[src/rtl/som_multibyte_seq.sv]
// Byte-serial sequencer around the 8-bit combinational adder som_comp_8bit.
// Optional SOM_SUB_EN adds a sub port for A-B via inverted B and forced carry.
module som_multibyte_seq #(
   parameter int NBYTES = 4,
   localparam int W = 8 * NBYTES
) (
   input  logic         clk,
   input  logic         rst,
   input  logic         start,
   input  logic [W-1:0] op_a,
   input  logic [W-1:0] op_b,
   input  logic         cin,
`ifdef SOM_SUB_EN
   input  logic         sub,
`endif
   output logic         busy,
   output logic         done,
   output logic [W-1:0] result,
   output logic         cout,
   output logic [7:0]   x,
   output logic [7:0]   y,
   output logic         Cin,
   input  logic [7:0]   A,
   input  logic         Cout
);

   localparam int IW = (NBYTES > 1) ? $clog2(NBYTES) : 1;
   localparam logic [IW-1:0] LAST = IW'(NBYTES - 1);

   typedef enum logic [1:0] {IDLE, ADD, DONE} state_t;

   state_t          state_q, state_d;
   logic [IW-1:0]   idx_q, idx_d;
   logic            carry_q, carry_d;
   logic [W-1:0]    a_q, a_d;
   logic [W-1:0]    b_q, b_d;
   logic [W-1:0]    result_q, result_d;
   logic            cout_q, cout_d;
   logic            sub_q, sub_d;

   always_ff @(posedge clk or posedge rst) begin
      if (rst) begin
         state_q  <= IDLE;
         idx_q    <= '0;
         carry_q  <= 1'b0;
         a_q      <= '0;
         b_q      <= '0;
         result_q <= '0;
         cout_q   <= 1'b0;
         sub_q    <= 1'b0;
      end else begin
         state_q  <= state_d;
         idx_q    <= idx_d;
         carry_q  <= carry_d;
         a_q      <= a_d;
         b_q      <= b_d;
         result_q <= result_d;
         cout_q   <= cout_d;
         sub_q    <= sub_d;
      end
   end

   always_comb begin
      state_d  = state_q;
      idx_d    = idx_q;
      carry_d  = carry_q;
      a_d      = a_q;
      b_d      = b_q;
      result_d = result_q;
      cout_d   = cout_q;
      sub_d    = sub_q;
      busy     = 1'b0;
      done     = 1'b0;
      x        = '0;
      y        = '0;
      Cin      = 1'b0;
      unique case (state_q)
         IDLE: begin
            if (start) begin
               a_d      = op_a;
               b_d      = op_b;
               result_d = '0;
               idx_d    = '0;
`ifdef SOM_SUB_EN
               sub_d    = sub;
               carry_d  = sub | cin;
`else
               sub_d    = 1'b0;
               carry_d  = cin;
`endif
               state_d  = ADD;
            end
         end
         ADD: begin
            busy = 1'b1;
            x    = a_q[{idx_q, 3'b000} +: 8];
            // Subtraction feeds the one's complement of B; the +1 is the forced carry.
            y    = sub_q ? ~b_q[{idx_q, 3'b000} +: 8] : b_q[{idx_q, 3'b000} +: 8];
            Cin  = carry_q;
            result_d[{idx_q, 3'b000} +: 8] = A;
            carry_d = Cout;
            if (idx_q == LAST) begin
               cout_d  = Cout;
               state_d = DONE;
            end else begin
               idx_d = idx_q + 1'b1;
            end
         end
         DONE: begin
            done    = 1'b1;
            state_d = IDLE;
         end
         default: state_d = IDLE;
      endcase
   end

   assign result = result_q;
   assign cout   = cout_q;

endmodule
[config.mk]
export PLATFORM = ihp-sg13g2
export DESIGN_NAME = som_multibyte_seq
export DESIGN_NICKNAME = d
export VERILOG_FILES = /design/src/rtl/som_multibyte_seq.sv
export SDC_FILE = /design/constraint.sdc
export NUM_CORES = 1
export LEC_CHECK = 0
export ABC_AREA = 1
export BUFFER_PORTS_ARGS = -buffer_cell sg13g2_buf_2
export CAP_MARGIN = 20
export CELL_PAD_IN_SITES_DETAIL_PLACEMENT = 1
export CELL_PAD_IN_SITES_GLOBAL_PLACEMENT = 1
export CORE_MARGIN = 25
export CORE_UTILIZATION = 28
export CTS_CLUSTER_DIAMETER = 80
export DETAILED_ROUTE_END_ITERATION = 7
export PLACE_DENSITY = 0.68
export SKIP_LAST_GASP = 1
export SYNTH_ARGS = -nofsm -noshare
export SYNTH_HDL_FRONTEND = slang
export SYNTH_SLANG_ARGS = --single-unit
[constraint.sdc]
create_clock -name clk -period 1.9 [get_ports clk]
set_input_delay 0.095 -clock clk [delete_from_list [all_inputs] [get_ports clk]]
set_output_delay 0.095 -clock clk [all_outputs]
set_load 0.005 [all_outputs]
==> results.py, run 1 <==
metrics = {
    "placement": {
        "gp_congestion": 0.516,
        "place_inst": 740,
        "placed_cell_area_um2": 9970,
        "port_buffers": 128,
        "dp_hpwl_um": 17600,
    },
    "final_layout": {
        "diodes": 0,
        "final_cells": 838,
        "drive_gt1_share_pct": 19.6,
        "final_common_cell": "nand2_1",
        "most-common-layout-cells": "nand2_1, buf_2, dfrbpq_1, inv_1, o21ai_1",
        "final_util_pct": 38.6,
        "final_nets": 907,
        "fin_area_um2": 11900,
        "synthToLayoutAreaGrowth_pct": 34.3,
    },
    "clock_tree": {
        "clockRootBuffer": "buf_8",
        "cts-buffers-inserted": 17,
        "h-tree-depth": 4,
        "ctsResizeCount": 0,
        "clk_pin_slew_ns": 0.03,
        "clock_latency_ns": 0.30,
        "cts_tree": "done",
        "numClockSinks": 102,
        "clockBufferDepth": 2,
    },
    "detailed_routing": {
        "dr.pass1.iters": 4,
        "drt-total-wl_um": 22600,
        "first_iter_violations": 98,
        "metal2_length_um": 12500,
        "antenna_left": 0,
        "drc_errors": 0,
        "wl_metal4_um": 243,
        "vias": 4361,
        "vias_per_cell": 5.20,
        "wl_per_cell_um": 27.0,
        "metal3_length_um": 9920,
    },
    "critical_path": {
        "cp_slowest_cell": "dfrbpq_1",
        "r2r_cells": 6,
        "worst_ep_required_time_ns": 1.80,
        "worstSetupPathType": "reg2out",
        "cp_max_fo": 8,
        "critPathTopFamily": "buffers and inverters",
        "start_kind": "flip-flop",
        "r2r_slack_ns": 0.67,
        "worstPathArrival_ns": 1.35,
        "worst_path_largest_cell_delay_ns": 0.26,
        "r2r_end": "a_q[19]",
        "timing.rr.start": "state_q[1]",
        "cp_cell_sequence": "inv_2, nor2_2, buf_1, nand2_1, nand2_1, nor2_1, nor2_1, buf_2",
        "end_kind": "output port",
        "crit_buf_inv": 3,
    },
    "yosys": {
        "synthesis.nets": 662,
        "synth.avg_cell_area_um2": 15.2,
        "synth_cells": 585,
        "ys_seq_elements": 102,
        "synth.area.top_cells": "dfrbpq_1, nand2_1, o21ai_1, nor2_1, inv_1",
        "yosys_warnings": 1,
        "synth.yosys.seq_area_share_pct": 56.3,
        "syn-cell-area_um2": 8880,
        "ys_types": 15,
        "yosysTopAreaCellShare_pct": 56.2,
        "synth_top_area_cell": "dfrbpq_1",
    },
    "timing": {
        "rsz0062_at_grt": "false",
        "setup_viol": 0,
        "timing.final.crit_period_ns": 1.45,
        "timing.setup.tns_ns": 0,
        "fanout_violations": 1,
        "fin_worst_skew_ns": 0.00222,
        "hold_viol_final": 0,
        "max_freq_mhz": 690,
        "slew_violations": 0,
        "min_period_over_period_pct": 76.3,
        "worst_pin_slew_ns": 0.249,
        "max-slew-margin-rel_pct": 90.1,
    },
    "floorplan": {
        "start_util_pct": 28.8,
        "core.rowCount": 46,
        "fp.dieW_um": 228,
        "taps": 0,
        "io_pins": 129,
        "die_h_um": 228,
        "fp.dieArea_um2": 52000,
        "core_area_um2": 30900,
    },
    "global_routing": {
        "grt_antenna_before_repair": 0,
        "grt_first_pass_wirelength_um": 34500,
        "grt_max_degree": 17,
        "grt_overflow_total": 0,
        "grt_pass1_vias": 4880,
        "grtUsageTotal_pct": 5.95,
    },
    "outcome": {
        "violations": "fanout limit",
        "status": "finished, violations left",
    },
    "min_path": {
        "min_path_type": "in2reg",
        "worstHoldStart": "op_b[23]",
        "worstHoldEndpoint": "b_q[23]",
        "min_delay_path_depth": 3,
    },
    "power": {
        "ir_worst_vdd_v": 0.00969,
        "p_leak_uw": 1.19,
        "power_density_nw_per_um2": 739,
    },
    "run": {
        "cap_viol_max_count": 0,
    },
}
-- kinds of logic after synthesis --
kind of cell	Yosys count	share of synthesized area [%]
AOI/OAI and AO/OA	86	8.78
DFF	102	56.3
buffers and inverters	121	11.4
and+or+nand+nor	276	23.5
-- sequential cells by signal, indices dropped and copies added, names as in the netlist --
name / count
b_q: 32
state_q: 2
cout: 1
carry_q: 1
a_q: 32
result: 32
idx_q: 2
-- synthesized netlist by cell type, drive strengths merged --
master,count
buf,30
nor3,16
nand2,170
o21ai,84
inv,91
nor2,69
nor2b,2
dfrbpq,102
a21oi,2
nand3,19
-- report_power, final --
part / internal [µW] / switching [µW]
combinational: 959 / 1410
sequential: 4210 / 320
clock: 1280 / 649
total: 6440 / 2380
-- worst register-to-register path: cells and delay by family (launching register included) --
family	cells	stage delay [ns]
simple gates	2	0.33
flops	1	0.20
compound gates	1	0.10
buf+inv	3	0.46
-- final cells by class --
type | instances | area, µm²
repair buffers | 256 | 2750
fillers | 2244 | 18900
inverters | 91 | 513
clock inverters | 10 | 54.4
flip-flops and latches | 102 | 5000
clock buffers | 17 | 749
multi-input cells | 362 | 2870
-- layer usage --
metal	vias up	part of all wire, %	global-route usage, %
Metal3	36	44	9.58
Metal1	2372	-	-
Metal2	1953	55	14.8
Metal4	0	1.1	0
Metal5	-	0	0
-- through the flow --
| step | worst slack (ns) | power [µW] | hold WS (ns) |
|---|---|---|---|
| 2_1_floorplan | 0.705 | 6060 | 0.194 |
| 3_3_place_gp | 0.779 | 6830 | 0.274 |
| 3_5_place_dp | 0.668 | 6880 | 0.274 |
| 4_1_cts | 0.401 | 8930 | 0.00154 |
| 5_1_grt | 0.238 | 9390 | 0.00384 |
| 6_report | 0.451 | 8820 | 0.00972 |
-- worst max-delay path by stage --
stage	startpoint	to	slack [ns]	cells past startpoint
detailed placement	state_q[1]	a_q[19]	0.67	6
floorplan	rst	a_q[0]	0.70	1
global route	idx_q[0]	x[1]	0.24	8
CTS	idx_q[0]	y[3]	0.40	8
finish	idx_q[0]	y[3]	0.45	8
global placement	idx_q[0]	x[1]	0.78	8
-- timing repair --
item                                    4_1_cts  5_1_grt
endpoints found under the setup margin        0        0
hold endpoints to repair                     89        1
setup buffers                                 0        0
hold buffers                                 70        1
Note: power is estimated with default switching activity, not from simulation.
==> inputs of run 2 (changes only) <==
clock period = 1.2 ns   (was 1.9 ns; I/O delays follow)
==> run 2 against run 1 <==
- the flow still finishes with violations (fanout limit)
- register-to-register slack got worse by 0.62 ns
- sequential share of layout area is 2.6 points lower
- die area did not move
- first-iteration DRC count is 120% higher
- combinational power increased by 100%
- utilization grew 2.6 points
- hold slack better by 0.13 ns
- clock power is 57% higher
- routed wire length grew 5.5%
- clock-buffer cell count did not move
- flip-flop and latch count stayed put
- final area is 6.7% higher
- highest routed layer unchanged
==> results.py, run 2 (same netlist as run 1, synthesis figures left out) <==
metrics = {
    "floorplan": {
        "core.rowCount": 46,
        "fp.dieW_um": 228,
        "io_pins": 129,
        "fp.dieArea_um2": 52000,
        "start_util_pct": 28.8,
        "core_area_um2": 30900,
        "die_h_um": 228,
        "taps": 0,
    },
    "critical_path": {
        "cp_slowest_cell": "dfrbpq_2",
        "worstPathArrival_ns": 1.14,
        "critPathMostFrequentCell": "nor2_2",
        "cp_cell_sequence": "nor2_2, buf_8, buf_16, nand2_2, nand2_2, nor2_2, nor2_2, buf_2",
        "r2r_slack_ns": 0.05,
        "cp_max_fo": 5,
        "worstSetupPathType": "reg2out",
        "end_kind": "output port",
        "worst_ep_required_time_ns": 1.14,
        "start_kind": "flip-flop",
        "worst_path_largest_cell_delay_ns": 0.22,
    },
    "power": {
        "ir_worst_vdd_v": 0.0154,
        "p_leak_uw": 1.16,
        "p_total_uw": 15000,
        "power_density_nw_per_um2": 1180,
    },
    "global_routing": {
        "grt_max_degree": 17,
        "grt_antenna_before_repair": 0,
        "grt_pass1_vias": 5031,
        "grt_overflow_total": 0,
        "grt_first_pass_wirelength_um": 35800,
        "grtUsageTotal_pct": 6.19,
    },
    "timing": {
        "setup_viol": 0,
        "timing.final.crit_period_ns": 1.20,
        "fin_worst_skew_ns": 0.00383,
        "rsz0062_at_grt": "true",
        "worst_pin_slew_ns": 0.240,
        "max_freq_mhz": 835,
        "fin_ws_ns": 0.00189,
        "hold_viol_final": 0,
        "fanout_violations": 1,
        "slew_violations": 0,
        "max-slew-margin-rel_pct": 90.4,
        "min_period_over_period_pct": 99.8,
    },
    "detailed_routing": {
        "drt-total-wl_um": 23900,
        "antenna_left": 0,
        "vias_per_cell": 5.22,
        "wl_per_cell_um": 27.6,
        "drc_errors": 0,
        "vias": 4511,
        "first_iter_violations": 213,
        "dr.pass1.iters": 4,
    },
    "clock_tree": {
        "clockRootBuffer": "buf_8",
        "cts-buffers-inserted": 17,
        "clk_pin_slew_ns": 0.03,
        "clockBufferDepth": 2,
        "h-tree-depth": 4,
        "cts_tree": "done",
        "clock_latency_ns": 0.30,
        "numClockSinks": 102,
    },
    "placement": {
        "place_worst_setup_slack_ns": 0.111,
        "gp_congestion": 0.517,
        "dp_hpwl_um": 17900,
        "port_buffers": 128,
    },
    "final_layout": {
        "diodes": 0,
        "final_common_cell": "buf_2",
        "fill_cells": 2143,
        "drive_gt1_share_pct": 30.4,
        "most-common-layout-cells": "buf_2, nand2_1, dfrbpq_1, inv_1, o21ai_1",
        "synthToLayoutAreaGrowth_pct": 43.3,
        "final_nets": 934,
    },
    "min_path": {
        "min_path_type": "in2async",
    },
    "outcome": {
        "violations": "fanout limit",
        "status": "finished, violations left",
    },
    "run": {
        "cap_viol_max_count": 0,
    },
}
[run 2: through the flow]
stage | setup TNS, ns | utilization, % | area (µm²) | instances | hold slack, ns
final | 0 | 41.2 | 12700 | 865 | 0.136
after global routing | -1.15 | 41.2 | 12700 | 865 | 0.137
after CTS | -0.0326 | 40.0 | 12300 | 862 | 0.121
after detailed placement | 0 | 32.7 | 10100 | 748 | 0.237
after global placement | 0 | 32.7 | 10100 | 748 | 0.238
after floorplan | 0 | - | 8890 | 585 | 0.159
[run 2: final cells by class]
type | instances | area, µm² | area share, %
flip-flops and latches | 102 | 5000 | 39.3
repair buffers | 283 | 3250 | 25.5
multi-input cells | 362 | 3160 | 24.8
clock buffers | 17 | 749 | 5.89
inverters | 91 | 524 | 4.12
clock inverters | 10 | 54.4 | 0.428
[run 2: power by group]
group / internal (µW) / switching (µW)
logic: 2160 / 2580
clock network: 2020 / 1010
registers: 6670 / 587
[run 2: path summary, 6_finish.rpt]
kind                              to     start  depth (start not counted)
min in group clk             b_q[22]   b_q[22]                          2
max                             x[7]  idx_q[0]                          8
max in group asynchronous    a_q[29]       rst                          4
max reg2reg                result[2]  idx_q[0]                         10
min reg2reg                  b_q[22]   b_q[22]                          2
min                         idx_q[0]       rst                          3
[run 2: per-layer routing]
metal | wire length, µm | global-route usage, % | vias to the layer above | part of all wire, %
Metal1 | - | - | 2432 | -
Metal5 | 0 | 0 | - | 0
Metal3 | 10000 | 9.43 | 29 | 42
Metal2 | 13600 | 16.0 | 2050 | 57
Metal4 | 188 | 0 | 0 | 0.79
[run 2: repair_timing]
item	in CTS	in global routing
hold endpoints to repair	98	0
setup buffers	12	4
hold buffers	75	0
resized for setup	24	73
pin swaps	5	34
setup endpoints to repair	17	34
[run 2: critical path, delay by kind of cell, from the launching register on]
kind | cells | cell delay, ns
simple gates | 5 | 0.32
flops | 1 | 0.22
buf+inv | 3 | 0.28
==> inputs of run 3 (changes only) <==
==> constraint.sdc (replaced) <==
create_clock -name clk -period 1.2 [get_ports clk]
set_input_delay 0.24 -clock clk [delete_from_list [all_inputs] [get_ports clk]]
set_output_delay 0.24 -clock clk [all_outputs]
set_load 0.005 [all_outputs]
==> run 3 against run 2 <==
- the run ends with fanout limit, setup timing unresolved
- final area fell by 11%
- critical path type unchanged
- first-iteration DRC count fell by 61%
- routed wire length fell by 7.8%
- clock-buffer cell count did not move
- fmax fell by 10%
- power fell by 3.4%
- combinational power fell by 9.9%
- final cell count fell by 9.4%
- highest routed layer unchanged
==> results.py, run 3 (same netlist as run 1, synthesis figures left out) <==
metrics = {
    "outcome": {
        "status": "finished, violations left",
        "violations": "fanout limit, setup timing",
    },
    "power": {
        "ir_worst_vdd_v": 0.0155,
        "p_leak_uw": 1.22,
        "power_density_nw_per_um2": 1280,
        "p_switching_uw": 4000,
        "p_comb_share_pct": 29.4,
        "intPower_uw": 10500,
        "swShare_pct": 27.5,
        "p_total_uw": 14500,
        "pwr-share-seq_pct": 49.8,
        "clkPwrFrac_pct": 20.8,
    },
    "critical_path": {
        "worstPathArrival_ns": 1.09,
        "worst_ep_required_time_ns": 0.96,
        "r2r_end": "result[28]",
        "critPathMostFrequentCell": "nor2_2",
        "r2r_cells": 9,
        "cp_slowest_cell": "dfrbpq_2",
        "cp_cell_sequence": "inv_4, nor2_2, buf_2, nand2_2, nand2_2, nor2_2, nor2_2, buf_2",
        "worst_path_largest_cell_delay_ns": 0.22,
        "start_kind": "flip-flop",
        "cp_max_fo": 5,
        "r2r_slack_ns": 0.12,
        "worstSetupPathType": "reg2out",
        "timing.rr.start": "state_q[0]",
        "cp-startpoint": "idx_q[0]",
        "end_kind": "output port",
    },
    "placement": {
        "placed_cell_area_um2": 10200,
        "port_buffers": 128,
        "place_inst": 754,
        "gp_congestion": 0.518,
        "place_worst_setup_slack_ns": 0.0519,
        "dp_hpwl_um": 17900,
    },
    "detailed_routing": {
        "antenna_left": 0,
        "first_iter_violations": 83,
        "vias_per_cell": 5.17,
        "dr.pass1.iters": 4,
        "drc_errors": 0,
        "wl_per_cell_um": 28.1,
        "drt-total-wl_um": 22000,
        "vias": 4052,
    },
    "timing": {
        "slew_violations": 0,
        "max_freq_mhz": 751,
        "fanout_violations": 1,
        "fin_ws_ns": -0.132,
        "rsz0062_at_grt": "true",
        "fin_worst_skew_ns": 0.00208,
        "worst_pin_slew_ns": 0.215,
        "setup_viol": 16,
        "timing.final.crit_period_ns": 1.33,
        "min_period_over_period_pct": 111,
        "worst_hold_slack_ns": 0.112,
        "hold_viol_final": 0,
        "max-slew-margin-rel_pct": 91.4,
    },
    "final_layout": {
        "drive_gt1_share_pct": 34.4,
        "diodes": 0,
        "most-common-layout-cells": "buf_2, nand2_1, dfrbpq_1, inv_1, o21ai_1",
        "synthToLayoutAreaGrowth_pct": 28.0,
        "fin_area_um2": 11400,
        "final_nets": 853,
        "final_cells": 784,
        "final_common_cell": "buf_2",
    },
    "floorplan": {
        "taps": 0,
        "io_pins": 129,
        "start_util_pct": 28.8,
        "fp.dieW_um": 228,
        "die_h_um": 228,
        "core.rowCount": 46,
        "core_area_um2": 30900,
        "fp.dieArea_um2": 52000,
    },
    "clock_tree": {
        "clockBufferDepth": 2,
        "cts-buffers-inserted": 17,
        "h-tree-depth": 4,
        "cts_tree": "done",
        "clock_latency_ns": 0.30,
        "cts_hold_buf": 0,
        "clockRootBuffer": "buf_8",
        "numClockSinks": 102,
        "clk_pin_slew_ns": 0.03,
    },
    "global_routing": {
        "grt_first_pass_wirelength_um": 32800,
        "grt_max_degree": 17,
        "grt_antenna_before_repair": 0,
        "grt_overflow_total": 0,
        "grtUsageTotal_pct": 5.73,
        "grt_pass1_vias": 4573,
    },
    "min_path": {
        "worstHoldEndpoint": "a_q[0]",
        "min_delay_path_depth": 3,
        "worstHoldStart": "op_a[0]",
        "min_path_type": "in2reg",
    },
    "run": {
        "cap_viol_max_count": 0,
    },
}
[run 3: changes by cell type in the layout (fill, tap and decap cells not counted), sizes merged]
cell         previous run  this run
buf                   225       219
dlygate4sd3            75         0
[run 3: layer usage]
layer | up-vias | wire length [µm] | GRT usage (%)
Metal1 | 2269 | - | -
Metal2 | 1771 | 12200 | 14.1
Metal3 | 12 | 9720 | 9.33
Metal4 | 0 | 66 | 0
Metal5 | - | 0 | 0
[run 3: area by class of cell]
cell class	instances	area, µm²
multi-input cells	362	3180
repair buffers	202	1860
inverters	91	521
fillers	2228	19500
flip-flops and latches	102	5000
clock inverters	10	54.4
clock buffers	17	749
[run 3: metrics by stage]
stage               utilization (%)  TNS, ns
detailed placement             33.0        0
global route                   36.8    -3.36
global placement               33.0        0
finish                         36.8    -1.94
floorplan                         -        0
CTS                            36.2    -3.01
[run 3: worst max path at each step]
| stage | end | slack, ns | cells past startpoint |
|---|---|---|---|
| 6_report | x[1] | -0.13 | 8 |
| 3_5_place_dp | cout | 0.05 | 6 |
| 3_3_place_gp | result[25] | 0.03 | 7 |
| 4_1_cts | y[6] | -0.19 | 8 |
| 2_1_floorplan | x[0] | 0.26 | 8 |
| 5_1_grt | x[0] | -0.23 | 8 |
[run 3: what timing repair did]
item,CTS,global route
pin swaps,18,15
setup endpoints to repair,17,35
cloned,0,0
setup buffers,3,1
gates resized for setup,47,43
[run 3: power groups by stage]
| stage | clock network, µW | logic (µW) | registers (µW) |
|---|---|---|---|
| after CTS | 3110 | 4130 | 7240 |
| after global routing | 3230 | 4870 | 7350 |
| final | 3020 | 4270 | 7220 |
| after floorplan | 0 | 2530 | 7060 |
| after global placement | 0 | 3780 | 7230 |
| after detailed placement | 0 | 3830 | 7250 |
[run 3: worst max-delay path: cells and delay by family (launching register included)]
kind	cells	cell delay, ns
AND/OR/NAND/NOR	5	0.30
buffers and inverters	3	0.27
flip-flops	1	0.22
